--- src/rtl/fetch_pkg.sv ---
// Shared types and constants for the instruction fetch stage.
package fetch_pkg;

  localparam int XLEN        = 32;
  localparam int DATA_WIDTH  = 32;
  localparam int INSTR_BYTES = 4;

  // One fetched instruction together with the byte PC it came from.
  typedef struct packed {
    logic [XLEN-1:0]       pc;
    logic [DATA_WIDTH-1:0] instr;
  } fetch_pkt_t;

  // Force a byte PC onto a word boundary.
  function automatic logic [XLEN-1:0] align_pc(input logic [XLEN-1:0] pc);
    return {pc[XLEN-1:2], 2'b00};
  endfunction

endpackage

--- src/rtl/fetch_skid_fifo.sv ---
// Two-entry FIFO of {pc, instr} that absorbs the ROM latency under backpressure.
module fetch_skid_fifo
  import fetch_pkg::*;
(
  input  logic       clk,
  input  logic       rst_n,
  input  logic       i_push,
  input  fetch_pkt_t i_push_pkt,
  input  logic       i_pop,
  input  logic       i_flush,
  output logic [1:0] o_count,
  output fetch_pkt_t o_head
);

  fetch_pkt_t r_mem [2];
  logic       r_rd_ptr;
  logic       r_wr_ptr;
  logic [1:0] r_count;

  // Pointer and occupancy bookkeeping; flush empties the FIFO in one cycle.
  // NOTE: sequential state uses non-blocking assignments so every register
  // samples pre-edge values regardless of block evaluation order.
  always_ff @(posedge clk) begin
    if (!rst_n || i_flush) begin
      r_rd_ptr <= 1'b0;
      r_wr_ptr <= 1'b0;
      r_count  <= 2'd0;
    end else begin
      if (i_push) r_wr_ptr <= ~r_wr_ptr;
      if (i_pop)  r_rd_ptr <= ~r_rd_ptr;
      r_count <= r_count + {1'b0, i_push} - {1'b0, i_pop};
    end
  end

  // Entry storage; written on push, never read while the FIFO is empty.
  // NOTE: the data array is deliberately not reset -- occupancy alone
  // decides validity, so clearing it would only add reset fan-out.
  always_ff @(posedge clk) begin
    if (i_push && !i_flush) r_mem[r_wr_ptr] <= i_push_pkt;
  end

  assign o_count = r_count;
  assign o_head  = r_mem[r_rd_ptr];

endmodule

--- src/rtl/rom_fetch_stage.sv ---
// Instruction fetch stage in front of a 1-cycle-latency synchronous ROM.
// Holds the fetch PC, tracks the single in-flight read, and presents
// {pc, instr} to decode through a two-entry skid FIFO or a direct bypass.
module rom_fetch_stage #(
  parameter int          ADDR_WIDTH = 6,
  parameter int          DATA_WIDTH = 32,  // must match fetch_pkg::DATA_WIDTH
  parameter logic [31:0] RESET_PC   = 32'h0000_0000
) (
  input  logic                  clk,
  input  logic                  rst_n,
  output logic [ADDR_WIDTH-1:0] rom_addr,
  input  logic [DATA_WIDTH-1:0] rom_data,
  input  logic                  redirect_valid,
  input  logic [31:0]           redirect_pc,
  output logic                  out_valid,
  input  logic                  out_ready,
  output logic [31:0]           out_pc,
  output logic [DATA_WIDTH-1:0] out_instr
);

  import fetch_pkg::*;

  logic [XLEN-1:0] r_fetch_pc;
  logic [XLEN-1:0] r_inflight_pc;
  logic            r_inflight;

  logic [1:0]      w_occ;
  fetch_pkt_t      w_head;
  fetch_pkt_t      w_ret_pkt;
  logic            w_fifo_nonempty;
  logic            w_pop;
  logic [2:0]      w_pending;
  logic            w_issue;
  logic            w_push;

  // The ROM always sees the current fetch PC; the read only matters on issue.
  assign rom_addr        = r_fetch_pc[ADDR_WIDTH+1:2];
  assign w_fifo_nonempty = (w_occ != 2'd0);
  assign w_ret_pkt       = '{pc: r_inflight_pc, instr: rom_data};

  // Present the FIFO head first, otherwise bypass the returning ROM word.
  // NOTE: every output gets a default first so no path can infer a latch.
  always_comb begin
    out_valid = 1'b0;
    out_pc    = '0;
    out_instr = '0;
    if (w_fifo_nonempty) begin
      out_valid = 1'b1;
      out_pc    = w_head.pc;
      out_instr = w_head.instr;
    end else if (r_inflight) begin
      out_valid = 1'b1;
      out_pc    = r_inflight_pc;
      out_instr = rom_data;
    end
  end

  // Issue only while buffered plus in-flight work, net of this cycle's pop,
  // leaves room for the word that will come back next cycle.
  assign w_pop     = out_valid & out_ready;
  assign w_pending = {1'b0, w_occ} + {2'b00, r_inflight} - {2'b00, w_pop};
  assign w_issue   = !redirect_valid && (w_pending < 3'd2);

  // Returning data goes to the FIFO unless decode took it via the bypass.
  assign w_push    = r_inflight && !(w_pop && !w_fifo_nonempty);

  // Fetch PC and in-flight tracking; redirect squashes the outstanding read.
  always_ff @(posedge clk) begin
    if (!rst_n) begin
      r_fetch_pc    <= RESET_PC;
      r_inflight    <= 1'b0;
      r_inflight_pc <= '0;
    end else if (redirect_valid) begin
      r_fetch_pc    <= align_pc(redirect_pc);
      r_inflight    <= 1'b0;
    end else begin
      r_inflight <= w_issue;
      if (w_issue) begin
        r_inflight_pc <= r_fetch_pc;
        r_fetch_pc    <= r_fetch_pc + XLEN'(INSTR_BYTES);
      end
    end
  end

  fetch_skid_fifo u_fifo (
    .clk        (clk),
    .rst_n      (rst_n),
    .i_push     (w_push),
    .i_push_pkt (w_ret_pkt),
    .i_pop      (w_pop && w_fifo_nonempty),
    .i_flush    (redirect_valid),
    .o_count    (w_occ),
    .o_head     (w_head)
  );

endmodule
--- config.mk ---
export PLATFORM = asap7
export DESIGN_NAME = rom_fetch_stage
export DESIGN_NICKNAME = d
export VERILOG_FILES = /design/src/rtl/fetch_pkg.sv /design/src/rtl/fetch_skid_fifo.sv /design/src/rtl/rom_fetch_stage.sv
export SDC_FILE = /design/constraint.sdc
export NUM_CORES = 1
export LEC_CHECK = 0
export BUFFER_PORTS_ARGS = -buffer_cell BUFx2_ASAP7_75t_R
export CAP_MARGIN = 20
export CORE_MARGIN = 2
export CORE_UTILIZATION = 55
export CORNER = BC
export DETAILED_ROUTE_END_ITERATION = 10
export HOLD_SLACK_MARGIN = 2.0
export PLACE_DENSITY_LB_ADDON = 0.25
export SLEW_MARGIN = 20
export SYNTH_ARGS = -nofsm -noshare
export SYNTH_HDL_FRONTEND = slang
export SYNTH_SLANG_ARGS = --single-unit
export TNS_END_PERCENT = 30
--- constraint.sdc ---
# times in ps, capacitances in fF
create_clock -name clk -period 370 [get_ports clk]
set_clock_uncertainty 15 [all_clocks]
set_input_delay 18.5 -clock clk [delete_from_list [all_inputs] [get_ports clk]]
set_output_delay 18.5 -clock clk [all_outputs]
set_load 1 [all_outputs]
==> Flow_metrics.wiki, run 1 <==
{| class="wikitable"
! Metric !! Value
|-
| Worst-case setup slack after placement || 84.0 ps
|-
| Number of cells on the worst hold path || 6
|-
| CTS tree || done
|-
| Router iterations before antenna repair || 4
|-
| Post-DP Area || 147 sq um
|-
| GRT busiest layer || M2
|-
| Number of failing setup endpoints in the final timing report || 0
|-
| Fill cell total of the finished layout || 1251
|-
| Sequential element share of the synthesized area || between 30% and 40%
|-
| Ratio of routed vias to standard cells || between 6 and 7
|-
| Type of destination of the critical path || output pin
|-
| M3 Usage GRT || 20.0%
|-
| Chip width || about 20 um
|-
| Clock insertion delay at the later pin of the skew report || about 64 ps
|-
| Final Core Density || a little over two thirds
|-
| Number of cells produced by synthesis || 1153
|-
| Setup repair after global routing missed its margin || no
|-
| Post-detailed-placement half-perimeter wirelength || 1900 um
|-
| Remaining global-route overflow || 0
|-
| Clock buffer count from CTS || 17
|-
| Vias in the first global route || 10400
|-
| Fmax || about 3.1 GHz
|-
| Crit-path max cell delay || 86 ps
|-
| Final #Nets || 1578
|-
| Flip-flop and latch count after synthesis || 190
|-
| Count of placed standard cells in the final layout, fillers left out || about 1600
|-
| Total track usage || 9.34%
|-
| Final critical-path required period || 323 ps
|-
| Area of the core region || about 250 sq um
|-
| Top library cells by usage in the layout, fill and taps aside || BUFx2 (424), DFFHQNx1 (189), AO21x1 (165)
|-
| Total power after layout || ~2.2 mW
|-
| Library cell occupying the most area in the post-synthesis netlist || DFFHQNx1
|-
| Worst Hold Class || in -> reg
|-
| Crit path DAT || 290 ps
|-
| Routed WL || 3160 um
|-
| Post-Synthesis Cell Area || 139 sq um
|-
| Rel. slew slack || 41.7%
|-
| Ant. Diodes || 0
|-
| Top post-synthesis cells by area || DFFHQNx1 (40%), AO21x1 (10%), NAND2x1 (7.6%)
|-
| Routed wire length per instance || 1.93 um
|-
| Worst ir drop on vdd || around 4100 uV
|-
| Fraction of layout cells with a size suffix above 1 || 42.9%
|-
| Gp weighted congestion || 0.526
|-
| Slowest cell on the critical path || AND2x2
|-
| Setup slack of the critical path after layout || about 47 ps
|-
| Power Dens Cells || 12700 nW/um^2
|-
| DRC violation count after routing || 0
|-
| Remaining antenna violation count || 0
|-
| Worst Reg-to-Reg Cells || 9
|-
| Root buffer selected by CTS || BUFx4
|-
| Global routing usage on M2 || 21.0%
|-
| Status || finished clean
|-
| Die extent in y || around 20 um
|-
| Pin count of the biggest net entering global routing || between 60 and 70
|-
| Number of placement rows || 58
|-
| Yosys top cell area share || 39.9%
|-
| Post-synthesis cell type count || 28
|-
| Critical path cell sequence || AND2x2 > AND3x1 > AO21x1 > BUFx2
|-
| Wire length of the first global-routing pass || 4990 um
|-
| Number of H-tree levels || 4
|-
| M4 usage || 2.24%
|-
| Clk sink count || 190
|-
| Worst-case hold path end point || r_fetch_pc[20]$_SDFFE_PN0P_
|-
| Smallest hold slack || 6.79 ps
|-
| Slack of the worst reg-to-reg path || 62 ps
|-
| Max capacitance violation total || 0
|-
| Portion of the clock cycle consumed by the worst path in the final layout || 87.3%
|-
| Clk buf depth || 2
|-
| Overall die area || 396 sq um
|-
| Vias || 11400
|-
| Clock-pin slew of the registers on the worst-case setup and hold paths || 15 ps
|-
| Final slew viol count || 0
|-
| Hold Fails Final Rpt || 0
|-
| Number of placed instances, taps included || 1318
|-
| Measured slew at the worst slew-check pin || ~190 ps
|-
| Leakage Power || 110 nW
|-
| Initial core utilization || between 50% and 60%
|-
| Largest fanout on the critical path || 63
|-
| Post-synthesis to final-layout area growth || 24.8%
|-
| Detailed Route Iter0 Violations || 323
|-
| Number of buffers inserted by post-CTS setup repair || 0
|-
| Number of port buffers || 134
|-
| Synthesis warning total || 1
|-
| Total negative setup slack || 0 ps
|-
| FF-to-FF End || u_fifo.r_mem[1][31]$_DFFE_PP_
|-
| I/O pin count || around 140
|-
| Final non-filler cell area || 174 sq um
|-
| Leading cell type in the layout, fill and taps excluded || BUFx2
|-
| Hold wc startpoint || redirect_pc[20]
|-
| Type of the worst setup path || reg -> out
|-
| Worst reg2reg path startpoint || r_inflight$_SDFF_PP0_
|-
| Avg Synthesized Cell Area || 0.121 sq um
|-
| Kind of start point of the critical path || register
|-
| Data required time of the critical path || 337 ps
|}
[logic make-up after synthesis]
family | share of synthesized area, %
buffers and inverters | 9.04
XOR/XNOR | 1.38
AND/OR/NAND/NOR | 25.3
flip-flops | 39.9
AO/OA/AOI/OAI | 24.4
other | 0.0315
[power breakdown]
part	total [mW]	switching [mW]	leakage, nW	internal (mW)
Sequential	1.03	0.0819	29.0	0.946
Combinational	0.465	0.182	75.9	0.283
Clock	0.705	0.287	5.49	0.417
[critical path: cells and delay by family, from the launching register on]
family	cells	cell delay, ps
compound gates	1	17
buf+inv	1	15
simple gates	2	119
flops	1	60
[timing repair]
item                      4_1_cts  5_1_grt
hold buffers                  271       18
hold endpoints to repair      101       13
gates resized for setup         0        0
[state kept, by name (all words and copies together) (netlist names), named ones only]
signal	flops
u_fifo.r_wr_ptr	1
r_fetch_pc	30
u_fifo.o_count	2
r_inflight	1
r_inflight_pc	30
u_fifo.r_rd_ptr	1
u_fifo.r_mem	124
[routing by layer]
metal | wire (um) | part of all wire (%)
M7 | 0 | 0
M6 | 0 | 0
M5 | 76 | 2.4
M4 | 306 | 9.7
M3 | 1590 | 50
M2 | 1190 | 38
[synthesized netlist by cell type]
cell      number
AO21x1       165
AND3x1        76
OAI21x1        7
AO221x1        1
BUFx3          2
AO22x1        12
NOR2x1       115
AOI21x1        1
OR4x1         14
AO22x2         1
OR2x2         10
TIELOx1        1
OA211x2       63
INVx1        110
XOR2x2         5
NAND2x1      120
AND2x2        21
AND5x1         1
DFFHQNx1     190
OR3x1         33
XNOR2x2        7
BUFx2        104
OR5x1          6
OA21x2        68
AO31x2         1
AO222x2        1
AO32x1        17
AND4x1         1
[worst max path at each step]
stage / end / cells past startpoint / from
floorplan: r_fetch_pc[24]$_SDFFE_PN0P_ / 7 / r_fetch_pc[3]$_SDFFE_PN0P_
global placement: u_fifo.r_mem[1][2]$_DFFE_PP_ / 8 / r_inflight$_SDFF_PP0_
detailed placement: u_fifo.r_mem[1][2]$_DFFE_PP_ / 8 / r_inflight$_SDFF_PP0_
CTS: out_pc[22] / 5 / u_fifo.o_count[0]$_SDFF_PP0_
global route: out_instr[4] / 4 / u_fifo.o_count[0]$_SDFF_PP0_
finish: out_instr[12] / 4 / u_fifo.o_count[0]$_SDFF_PP0_
[layout make-up]
class	instances	area, sq um	share of cell area [%]
multi-input cells	746	71.0	40.9
tie cells	2	0.0875	0.0504
clock buffers	25	5.37	3.09
clock inverters	5	0.437	0.252
flip-flops and latches	190	55.4	31.9
inverters	110	4.81	2.77
repair buffers	443	33.0	19.0
well taps	116	3.38	1.95
Note: power is estimated with default switching activity, not from simulation.
==> run 2: changes to the inputs <==
--- a/config.mk
+++ b/config.mk
@@ -13,6 +13,8 @@
 export DETAILED_ROUTE_END_ITERATION = 10
 export HOLD_SLACK_MARGIN = 2.0
 export PLACE_DENSITY_LB_ADDON = 0.25
+export REMOVE_ABC_BUFFERS = 1
+export SKIP_LAST_GASP = 1
 export SLEW_MARGIN = 20
 export SYNTH_ARGS = -nofsm -noshare
 export SYNTH_HDL_FRONTEND = slang
==> constraint.sdc (replaced) <==
# times in ps, capacitances in fF
create_clock -name clk -period 370 [get_ports clk]
set_clock_uncertainty 15 [all_clocks]
set_input_delay 74 -clock clk [delete_from_list [all_inputs] [get_ports clk]]
set_output_delay 74 -clock clk [all_outputs]
set_load 1 [all_outputs]
==> run 2 against run 1 <==
  * Utilization is 8.2 points lower
  * Total power is 4.3% lower
  * Flip-flop and latch count unchanged
  * Clock power is 2% lower
  * Hold slack improved by 2.6 ps
  * Fmax decreased by 8.7%
  * Register-to-register slack better by 33 ps
  * Sequential share of layout area up 4.2 points
  * Non-clock buffer count decreased by 283
  * Cell area is 12% lower
  * Largest power group unchanged
  * Highest routed layer unchanged
==> Flow_metrics.wiki, run 2 (same netlist as run 1, synthesis figures left out) <==
{| class="wikitable"
! Metric !! Value
|-
| Area of the core region || 248 sq um (unchanged)
|-
| Dominant delay contributor by cell family on the critical path || flip-flops (was simple AND/OR/NAND/NOR gates)
|-
| Final critical-path required period || 354 ps (was 323 ps)
|-
| Clock-pin slew of the registers on the worst-case setup and hold paths || 14 ps (was 15 ps)
|-
| Registers with the highest flip-flop counts || u_fifo.r_mem (124), r_fetch_pc (30), r_inflight_pc (30) (unchanged)
|-
| Vias || 10100 (was 11400)
|-
| Number of H-tree levels || 4 (unchanged)
|-
| Detailed Route Iter0 Violations || 230 (was 323)
|-
| Total of hold buffers inserted after clock tree synthesis || 0 (was 271)
|-
| Largest fanout on the critical path || 45 (was 63)
|-
| Router iterations before antenna repair || 4 (unchanged)
|-
| Measured slew at the worst slew-check pin || 98.4 ps (was 187 ps)
|-
| Power Dens Cells || 13700 nW/um^2 (was 12700 nW/um^2)
|-
| I/O pin count || 139 (unchanged)
|-
| Rel. slew slack || 69.3% (was 41.7%)
|-
| Chip width || 19.9 um (unchanged)
|-
| Leakage Power || 96.8 nW (was 110 nW)
|-
| Ant. Diodes || 0 (unchanged)
|-
| Post-detailed-placement half-perimeter wirelength || 1960 um (was 1900 um)
|-
| Clk buf depth || 2 (unchanged)
|-
| Register containing the most flip-flops in the final layout || u_fifo.r_mem (unchanged)
|-
| Worst Hold Class || in -> reg (unchanged)
|-
| Clock insertion delay at the later pin of the skew report || 64 ps (about the same)
|-
| Top library cells by usage in the layout, fill and taps aside || DFFHQNx1 (189), AO21x1 (165), BUFx2 (136) (was BUFx2 (424), DFFHQNx1 (189), AO21x1 (165))
|-
| Type of destination of the critical path || output pin (unchanged)
|-
| Hold Fails Final Rpt || 0 (unchanged)
|-
| Count of placed standard cells in the final layout, fillers left out || 1355 (was 1637)
|-
| Number of gates given a new drive strength after cts || 0 (unchanged)
|-
| Number of placement rows || 58 (unchanged)
|-
| Final slew viol count || 0 (unchanged)
|-
| Setup repair after global routing missed its margin || no (unchanged)
|-
| Routed WL || 2880 um (was 3160 um)
|-
| Portion of the clock cycle consumed by the worst path in the final layout || 95.7% (was 87.3%)
|-
| Largest register FFs || 124 (unchanged)
|-
| Clock buffer count from CTS || 17 (unchanged)
|-
| Overall die area || 396 sq um (unchanged)
|-
| Number of port buffers || 134 (unchanged)
|-
| Number of failing setup endpoints in the final timing report || 0 (unchanged)
|-
| Vias in the first global route || 9039 (was 10400)
|-
| Worst ir drop on vdd || 4770 uV (was 4060 uV)
|-
| Final #Nets || 1295 (was 1578)
|-
| Gp weighted congestion || 0.552 (was 0.526)
|-
| Remaining global-route overflow || 0 (unchanged)
|-
| Crit-path max cell delay || 64 ps (was 86 ps)
|-
| Total track usage || 8.67% (was 9.34%)
|-
| Total negative setup slack || 0 ps (unchanged)
|-
| Buffer and inverter count on the worst path || 2 (was 1)
|-
| Crit path DAT || 265 ps (was 290 ps)
|-
| Critical path cell sequence || NAND2x1 > BUFx3 > OA211x2 > AO21x1 > BUFx2 (was AND2x2 > AND3x1 > AO21x1 > BUFx2)
|-
| Root buffer selected by CTS || BUFx4 (unchanged)
|-
| Post-synthesis to final-layout area growth || 10.3% (was 24.8%)
|-
| Initial core utilization || 56.1% (unchanged)
|-
| Remaining antenna violation count || 0 (unchanged)
|-
| Clk sink count || 190 (unchanged)
|-
| Number of placed instances, taps included || 1324 (was 1318)
|-
| Kind of start point of the critical path || register (unchanged)
|-
| Fmax || 2.83 GHz (was 3.10 GHz)
|-
| Routed wire length per instance || 2.12 um (was 1.93 um)
|-
| Die extent in y || 19.9 um (unchanged)
|-
| Number of buffers inserted by post-CTS setup repair || 0 (unchanged)
|-
| Status || finished clean (unchanged)
|-
| Type of the worst setup path || reg -> out (unchanged)
|-
| Pin count of the biggest net entering global routing || 49 (was 65)
|-
| CTS tree || done (unchanged)
|-
| Ratio of routed vias to standard cells || 7.44 (was 6.99)
|-
| Data required time of the critical path || 281 ps (was 337 ps)
|-
| DRC violation count after routing || 0 (unchanged)
|-
| Wire length of the first global-routing pass || 4520 um (was 4990 um)
|-
| Leading cell type in the layout, fill and taps excluded || DFFHQNx1 (was BUFx2)
|-
| Fraction of layout cells with a size suffix above 1 || 29.9% (was 42.9%)
|-
| Slowest cell on the critical path || DFFHQNx1 (was AND2x2)
|-
| Max capacitance violation total || 0 (unchanged)
|}
-- run 2: cell count changes in the layout (fill, tap and decap cells not counted), sizes merged --
cell / change
CKINVDC: +2
INV: +2
BUF: -286
-- run 2: final cells by class --
| type | instances | area (sq um) |
|---|---|---|
| Clock buffer | 22 | 4.83 |
| Clock inverter | 9 | 1.24 |
| Fill cell | 1333 | 94.5 |
| Inverter | 110 | 4.81 |
| Multi-Input combinational cell | 746 | 71.1 |
| Sequential cell | 190 | 55.4 |
| Tap cell | 116 | 3.38 |
| Tie cell | 2 | 0.0875 |
| Timing Repair Buffer | 160 | 12.5 |
-- run 2: path summary, 6_finish.rpt --
kind / start / to / slack (ps) / cells after the start
worst max-delay path: u_fifo.o_count[0]$_SDFF_PP0_ / out_pc[17] / 16 / 5
worst min-delay path: redirect_pc[6] / r_fetch_pc[6]$_SDFFE_PN0P_ / 9 / 2
worst max register to register: r_inflight$_SDFF_PP0_ / r_inflight_pc[11]$_SDFFE_PN0P_ / 95 / 6
worst min register to register: u_fifo.r_mem[0][4]$_DFFE_PP_ / u_fifo.r_mem[0][4]$_DFFE_PP_ / 30 / 2
-- run 2: per-stage QoR --
stage	instance area (sq um)	power [mW]	util, %	hold slack (ps)	worst slack, ps
2_1_floorplan	131	1.36	-	28.8	-110
5_1_grt	153	2.15	61.9	4.75	3.61
3_5_place_dp	147	1.44	59.4	29.7	78.3
4_1_cts	153	2.11	61.9	7.04	9.38
3_3_place_gp	147	1.43	59.4	29.7	79.7
6_report	153	2.10	61.9	9.44	16.0
-- run 2: layer usage --
layer  GRT usage, %  wire (um)  up-vias
M5             1.91         74        0
M3             16.5       1310      571
M6                0          0        0
M1                -          -     4011
M7                0          0        -
M2             20.8       1160     5428
M4             3.11        332       70
-- run 2: power breakdown --
part | internal [mW] | switching, mW
clock | 0.386 | 0.305
combinational | 0.225 | 0.159
sequential | 0.946 | 0.0823
-- run 2: worst reg2reg max path: cells and delay by family, from the launching register on --
family | cells | stage delay (ps)
flops | 1 | 73
buf+inv | 1 | 35
compound gates | 3 | 88
simple gates | 2 | 62
